--- config.mk ---
export PLATFORM = ihp-sg13g2
export DESIGN_NAME = umi_endpoint
export DESIGN_NICKNAME = d
export VERILOG_FILES = /design/src/rtl/umi_endpoint.sv
export SDC_FILE = /design/constraint.sdc
export NUM_CORES = 2
export LEC_CHECK = 0
export BUFFER_PORTS_ARGS = -buffer_cell sg13g2_buf_2
export CAP_MARGIN = 5
export CORE_ASPECT_RATIO = 0.5
export CORE_MARGIN = 30
export CORE_UTILIZATION = 48
export CTS_BUF_LIST = sg13g2_buf_8
export DETAILED_ROUTE_END_ITERATION = 6
export HOLD_SLACK_MARGIN = 0.05
export PLACE_DENSITY = 0.71
export SLEW_MARGIN = 30
export SYNTH_ARGS = -nofsm -noshare
export SYNTH_HDL_FRONTEND = slang
export SYNTH_SLANG_ARGS = --single-unit
export TNS_END_PERCENT = 50
--- constraint.sdc ---
create_clock -name clk -period 13 [get_ports clk]
set_clock_uncertainty 0.15 [all_clocks]
set_input_delay 1.95 -clock clk [delete_from_list [all_inputs] [get_ports clk]]
set_output_delay 1.95 -clock clk [all_outputs]
set_load 0.05 [all_outputs]
--- src/rtl/umi_endpoint.sv ---
// UMI terminating endpoint: decodes request packets, executes them against a
// single-cycle local memory port and returns WRITE_RESPONSE packets for
// acknowledged writes, reads and atomics. One transaction in flight at a time.

// Opcode classifier for {cmd, write}; atomics carry their subtype in opcode[7:4].
module umi_decode (
  input  logic [6:0] cmd,
  input  logic       write,
  output logic       write_plain,
  output logic       write_ack,
  output logic       read_request,
  output logic       atomic,
  output logic [3:0] atomic_type
);

  logic [7:0] opcode;

  assign opcode      = {cmd, write};
  assign atomic_type = opcode[7:4];

  // Low nibble selects the transaction class; unknown codes decode to nothing.
  always_comb begin
    write_plain  = 1'b0;
    write_ack    = 1'b0;
    read_request = 1'b0;
    atomic       = 1'b0;
    case (opcode[3:0])
      4'h1, 4'h3, 4'h7: write_plain  = 1'b1;  // posted, signal, stream
      4'h9:             write_ack    = 1'b1;
      4'h2:             read_request = 1'b1;
      4'h4:             atomic       = (opcode[7:4] <= 4'h8);
      default: ;
    endcase
  end

endmodule

module umi_endpoint #(
  parameter int unsigned AW = 64,
  parameter int unsigned DW = 64
) (
  input  logic          clk,
  input  logic          reset,
  input  logic          req_valid,
  input  logic [6:0]    req_cmd,
  input  logic          req_write,
  input  logic [AW-1:0] req_dstaddr,
  input  logic [AW-1:0] req_srcaddr,
  input  logic [DW-1:0] req_data,
  output logic          req_ready,
  output logic          resp_valid,
  output logic [6:0]    resp_cmd,
  output logic          resp_write,
  output logic [AW-1:0] resp_dstaddr,
  output logic [AW-1:0] resp_srcaddr,
  output logic [DW-1:0] resp_data,
  input  logic          resp_ready,
  output logic          loc_read,
  output logic          loc_write,
  output logic [AW-1:0] loc_addr,
  output logic [DW-1:0] loc_wrdata,
  input  logic [DW-1:0] loc_rddata,
  output logic          err
);

  localparam logic [7:0] WRITE_RESPONSE = 8'h05;

  localparam logic [3:0] AMO_SWAP = 4'h0;
  localparam logic [3:0] AMO_ADD  = 4'h1;
  localparam logic [3:0] AMO_AND  = 4'h2;
  localparam logic [3:0] AMO_OR   = 4'h3;
  localparam logic [3:0] AMO_XOR  = 4'h4;
  localparam logic [3:0] AMO_MAX  = 4'h5;
  localparam logic [3:0] AMO_MIN  = 4'h6;
  localparam logic [3:0] AMO_MAXU = 4'h7;
  localparam logic [3:0] AMO_MINU = 4'h8;

  typedef enum logic [2:0] {IDLE, EXEC, WAIT, AWR, RESP} state_t;
  typedef enum logic [2:0] {K_WRITE, K_ACK, K_READ, K_ATOMIC, K_INVALID} kind_t;

  state_t        state;
  kind_t         kind;
  kind_t         dec_kind;
  logic [3:0]    atype;
  logic [AW-1:0] l_dstaddr;
  logic [AW-1:0] l_srcaddr;
  logic [DW-1:0] l_data;
  logic [DW-1:0] old;

  logic          dec_write_plain;
  logic          dec_write_ack;
  logic          dec_read;
  logic          dec_atomic;
  logic [3:0]    dec_atype;

  umi_decode u_decode (
    .cmd          (req_cmd),
    .write        (req_write),
    .write_plain  (dec_write_plain),
    .write_ack    (dec_write_ack),
    .read_request (dec_read),
    .atomic       (dec_atomic),
    .atomic_type  (dec_atype)
  );

  // Collapse decoder flags into the single class the FSM dispatches on.
  always_comb begin
    dec_kind = K_INVALID;
    if (dec_write_plain)    dec_kind = K_WRITE;
    else if (dec_write_ack) dec_kind = K_ACK;
    else if (dec_read)      dec_kind = K_READ;
    else if (dec_atomic)    dec_kind = K_ATOMIC;
  end

  // Read-modify-write result; compare-based ops keep the old value on ties.
  function automatic logic [DW-1:0] amo_result(input logic [3:0]    t,
                                               input logic [DW-1:0] prev,
                                               input logic [DW-1:0] opnd);
    logic [DW-1:0] r;
    r = prev;
    case (t)
      AMO_SWAP: r = opnd;
      AMO_ADD:  r = prev + opnd;
      AMO_AND:  r = prev & opnd;
      AMO_OR:   r = prev | opnd;
      AMO_XOR:  r = prev ^ opnd;
      AMO_MAX:  r = ($signed(opnd) > $signed(prev)) ? opnd : prev;
      AMO_MIN:  r = ($signed(opnd) < $signed(prev)) ? opnd : prev;
      AMO_MAXU: r = (opnd > prev) ? opnd : prev;
      AMO_MINU: r = (opnd < prev) ? opnd : prev;
      default:  r = prev;
    endcase
    return r;
  endfunction

  // Transaction FSM with all handshake, local-port and response outputs registered.
  always_ff @(posedge clk or posedge reset) begin
    if (reset) begin
      state        <= IDLE;
      kind         <= K_INVALID;
      atype        <= 4'h0;
      l_dstaddr    <= '0;
      l_srcaddr    <= '0;
      l_data       <= '0;
      old          <= '0;
      req_ready    <= 1'b0;
      resp_valid   <= 1'b0;
      resp_cmd     <= 7'h0;
      resp_write   <= 1'b0;
      resp_dstaddr <= '0;
      resp_srcaddr <= '0;
      resp_data    <= '0;
      loc_read     <= 1'b0;
      loc_write    <= 1'b0;
      loc_addr     <= '0;
      loc_wrdata   <= '0;
      err          <= 1'b0;
    end else begin
      case (state)
        IDLE: begin
          req_ready <= 1'b1;
          if (req_valid && req_ready) begin
            // Strobes launch here so they are seen during EXEC
            req_ready  <= 1'b0;
            kind       <= dec_kind;
            atype      <= dec_atype;
            l_dstaddr  <= req_dstaddr;
            l_srcaddr  <= req_srcaddr;
            l_data     <= req_data;
            loc_addr   <= req_dstaddr;
            loc_wrdata <= req_data;
            loc_write  <= (dec_kind == K_WRITE) || (dec_kind == K_ACK);
            loc_read   <= (dec_kind == K_READ) || (dec_kind == K_ATOMIC);
            state      <= EXEC;
          end
        end
        EXEC: begin
          loc_read     <= 1'b0;
          loc_write    <= 1'b0;
          // Header fields settle here and stay put through RESP
          resp_cmd     <= WRITE_RESPONSE[7:1];
          resp_write   <= WRITE_RESPONSE[0];
          resp_dstaddr <= l_srcaddr;
          resp_srcaddr <= l_dstaddr;
          case (kind)
            K_WRITE: begin
              req_ready <= 1'b1;
              state     <= IDLE;
            end
            K_ACK: begin
              resp_data  <= '0;
              resp_valid <= 1'b1;
              state      <= RESP;
            end
            K_READ, K_ATOMIC: state <= WAIT;
            default: begin
              err       <= 1'b1;
              req_ready <= 1'b1;
              state     <= IDLE;
            end
          endcase
        end
        WAIT: begin
          old <= loc_rddata;
          if (kind == K_ATOMIC) begin
            loc_write  <= 1'b1;
            loc_wrdata <= amo_result(atype, loc_rddata, l_data);
            state      <= AWR;
          end else begin
            resp_data  <= loc_rddata;
            resp_valid <= 1'b1;
            state      <= RESP;
          end
        end
        AWR: begin
          loc_write  <= 1'b0;
          resp_data  <= old;
          resp_valid <= 1'b1;
          state      <= RESP;
        end
        RESP: begin
          if (resp_ready) begin
            resp_valid <= 1'b0;
            req_ready  <= 1'b1;
            state      <= IDLE;
          end
        end
        default: state <= IDLE;
      endcase
    end
  end

endmodule

==> run_results.csv <==
group,metric,value,unit
global_routing,grt_pass1_vias,28549,
critical_path,cp.arrival,5.46,ns
critical_path,path_cells,"buf_2 -> buf_1 -> nand2b_1 -> nand2_1 -> nor4_2 -> nand4_1 -> or3_1 -> nor3_2 -> and2_1 -> a221oi_1 -> a221oi_1 -> nand3_1 -> buf_1 -> buf_1 -> nor2_2 -> a21oi_1 -> nor4_2 -> o21ai_1",
detailed_routing,routed-wl-metal3,71100,um
clock_tree,cts_buffer_depth,3,
critical_path,cp_data_required_time,13.10,ns
critical_path,reg2reg_from,"l_data[28]",
pwr,p_leak,3590,nW
finish,diodes,0,
critical_path,slowest_stage,"nand3_1",
place,dp_hpwl,133000,um
floorplanning,io_pins,601,
timing,setup_viol,0,
global_routing,grt_pass1_wl,232000,um
critical_path,cp_max_fo,8,
clock_tree,cts.sinks,528,
timing,fmax,187,MHz
finish,fillers,6256,
detailed_routing,first_pass_iters,7,
timing,maxSlewViolCount,0,
synth,yosysSeqAreaShare,46.9,%
detailed_routing,avgRoutedWirePerCell,39.9,um
timing,worst_pin_slew,1.11,ns
synth,synth_top_area_cell,"dfrbpq_1",
synth,synth.most_common_cell,"dfrbpq_1",
critical_path,reg2reg_slack,9.09,ns
clock_tree,root_buffer,"buf_8",
synth,synth.cell_area,55200,um2
detailed_routing,drc_errors,0,
clock_tree,cts_setup_buffers,0,
min_path,hold_class,"flop to flop",
place,dp.cells,4000,
detailed_routing,ant_nets,0,
timing,finalSetupTns,0,ns
floorplanning,dieWidth,540,um
pwr,ir_worst_vdd,4.15,mV
detailed_routing,drt-total-wl,164000,um
timing,drv_fanout,1,
critical_path,crit_path_start_kind,"input port",
synth,synth_common_cells,"528 x dfrbpq_1, 393 x o21ai_1, 333 x mux2_1, 302 x buf_1, 283 x nor2_1",
floorplanning,n_tap_cell,0,
synth,synthDistinctLibCells,36,
detailed_routing,via_count,29098,
floorplanning,placementRows,63,
finish,fin_nets,4353,
critical_path,timing.critical_path.mode_cell,"buf_1",
clock_tree,cts_resized,0,
run_status,status,"finished, violations left",
synth,synth_seq_cells,528,
finish,drive_above_1_share,17.3,%
critical_path,setup.worst_path.start,"loc_rddata[28]",
detailed_routing,routed-wl-metal4,9790,um
global_routing,grt-ovfl-total,0,
flow_run,cap_viol_max_count,0,
run_status,violations,"max-fanout violations",
timing,fin_crit,5.36,ns
critical_path,path_class,"input port to flop",
floorplanning,die_h,300,um
detailed_routing,drt_iter0_markers,2598,
clock_tree,postCtsHoldBufs,0,
synth,avgSynthCellArea,16.4,um2
finish,stdcell_count,4097,
synth,synth_ff_type,"dfrbpq_1",
global_routing,grt_usage,12.5,%
place,placed_area,60400,um2
clock_tree,tritoncts,"built",
timing,final_hold_viol_count,0,
clock_tree,clk_latency,0.38,ns
timing,rsz0062_at_grt,"false",
clock_tree,htreeDepth,4,
synth,synth_cells,3359,
detailed_routing,vias_per_cell,7.10,
finish,stdcell_area,62600,um2
finish,register_area,25900,um2
detailed_routing,wl_metal2,82200,um
critical_path,cp-end-kind,"flop",
critical_path,rr_endpoint,"loc_wrdata[30]",
finish,multiInputGateArea,25400,um2
clock_tree,path_clk_slew,0.04,ns
finish,post-route-util,54.9,%
timing,post-route-period-util,41.2,%
synth,synth_area_leaders,"dfrbpq_1 47%, mux2_1 11%, o21ai_1 6.5%, buf_1 4.0%, nor2_1 3.7%",
timing,relSlewSlack,55.8,%
synth,synth_warnings,1,
finish,syn_to_final_growth,13.5,%
floorplanning,core,114000,um2
global_routing,grt_max_degree,17,
floorplanning,initial_core_util,48.4,%
clock_tree,cts_buffers,83,
floorplanning,die_area,162000,um2
global_routing,grt_antenna_before_repair,0,
critical_path,rr_worst_depth,17,
synth,netlist.area_leader.share,46.9,%
place,gp_congestion,0.610,
pwr,power_density,134,nW/um2
critical_path,slowest_delay,0.47,ns
critical_path,setup.worst_path.end,"loc_wrdata[30]",
timing,fin_hold_ws,0.135,ns
place,io_buffers,594,
==> cell usage in the layout (no fill, tap or decap), types with 19 or more instances in the layout <==
cell      netlist  final
xnor2_1        82     82
buf_8          14     97
nand2_1       251    251
a21o_1         65     65
nor2_1        283    283
a21oi_1       226    226
inv_1          94     94
a221oi_1       88     88
nor3_1         83     83
xor2_1         38     38
nand4_1        21     21
nor4_1         19     19
or2_1          20     20
nand3_1        53     53
nor2b_1        49     49
mux2_1        333    333
a22oi_1       180    180
and2_1         43     43
dfrbpq_1      528    528
buf_2          46    594
buf_1         302    430
nand2b_1       59     59
o21ai_1       393    393
==> worst min path at each step <==
stage | startpoint | to | slack [ns] | cells after the start
floorplan | old[14] | old[14] | 0.11 | 2
global placement | err | err | 0.12 | 2
global route | old[43] | old[43] | 0.15 | 2
detailed placement | loc_write | loc_write | 0.12 | 2
finish | old[60] | old[60] | 0.13 | 2
CTS | loc_wrdata[50] | loc_wrdata[50] | 0.14 | 2
==> cell type report <==
type	count	area share, %
inverters	94	0.817
tie cells	6	0.0695
clock buffers	97	3.65
repair buffers	1024	13.6
flip-flops and latches	528	41.3
multi-input cells	2348	40.6
==> flip-flops by register name, summed over array words and instances, names as in the netlist, 64 cells and up <==
register / count
resp_dstaddr: 64
l_srcaddr: 64
l_data: 64
old: 64
loc_wrdata: 64
resp_data: 64
resp_srcaddr: 64
l_dstaddr: 64
==> worst max-delay path, delay by kind of cell <==
| kind | cells | cell delay, ns |
|---|---|---|
| simple gates | 10 | 2.14 |
| buf+inv | 4 | 0.78 |
| compound gates | 4 | 0.56 |
==> through the flow <==
step / setup WS, ns / power [W]
floorplan: 1.83 / 0.00631
global placement: 7.53 / 0.00727
detailed placement: 7.43 / 0.00734
CTS: 7.84 / 0.00834
global route: 7.57 / 0.00873
finish: 7.64 / 0.00839
==> power by group <==
| group | internal (W) | switching, W | total, W |
|---|---|---|---|
| combinational | 0.00128 | 0.00241 | 0.00369 |
| clock | 0.000548 | 0.000450 | 0.00100 |
| sequential | 0.00331 | 0.000392 | 0.00370 |
| total | 0.00513 | 0.00325 | 0.00839 |
==> cells by family (layout without fill, tap and decap cells) <==
family          Yosys count  in the layout  share of synthesized area [%]
compound gates          954            954                           17.6
xor+xnor                120            120                           3.16
buf+inv                 482           1215                           7.05
flops                   528            528                           46.9
mux                     333            333                           10.9
other cells               1              6                         0.0132
simple gates            941            941                           14.4
==> layer usage <==
layer	part of all wire (%)	GRT usage, %	vias up
Metal4	6.0	0.390	52
Metal5	0.35	0.0752	-
Metal3	43	19.8	1412
Metal2	50	30.6	13995
Metal1	-	-	13639
Note: power is estimated with default switching activity, not from simulation.
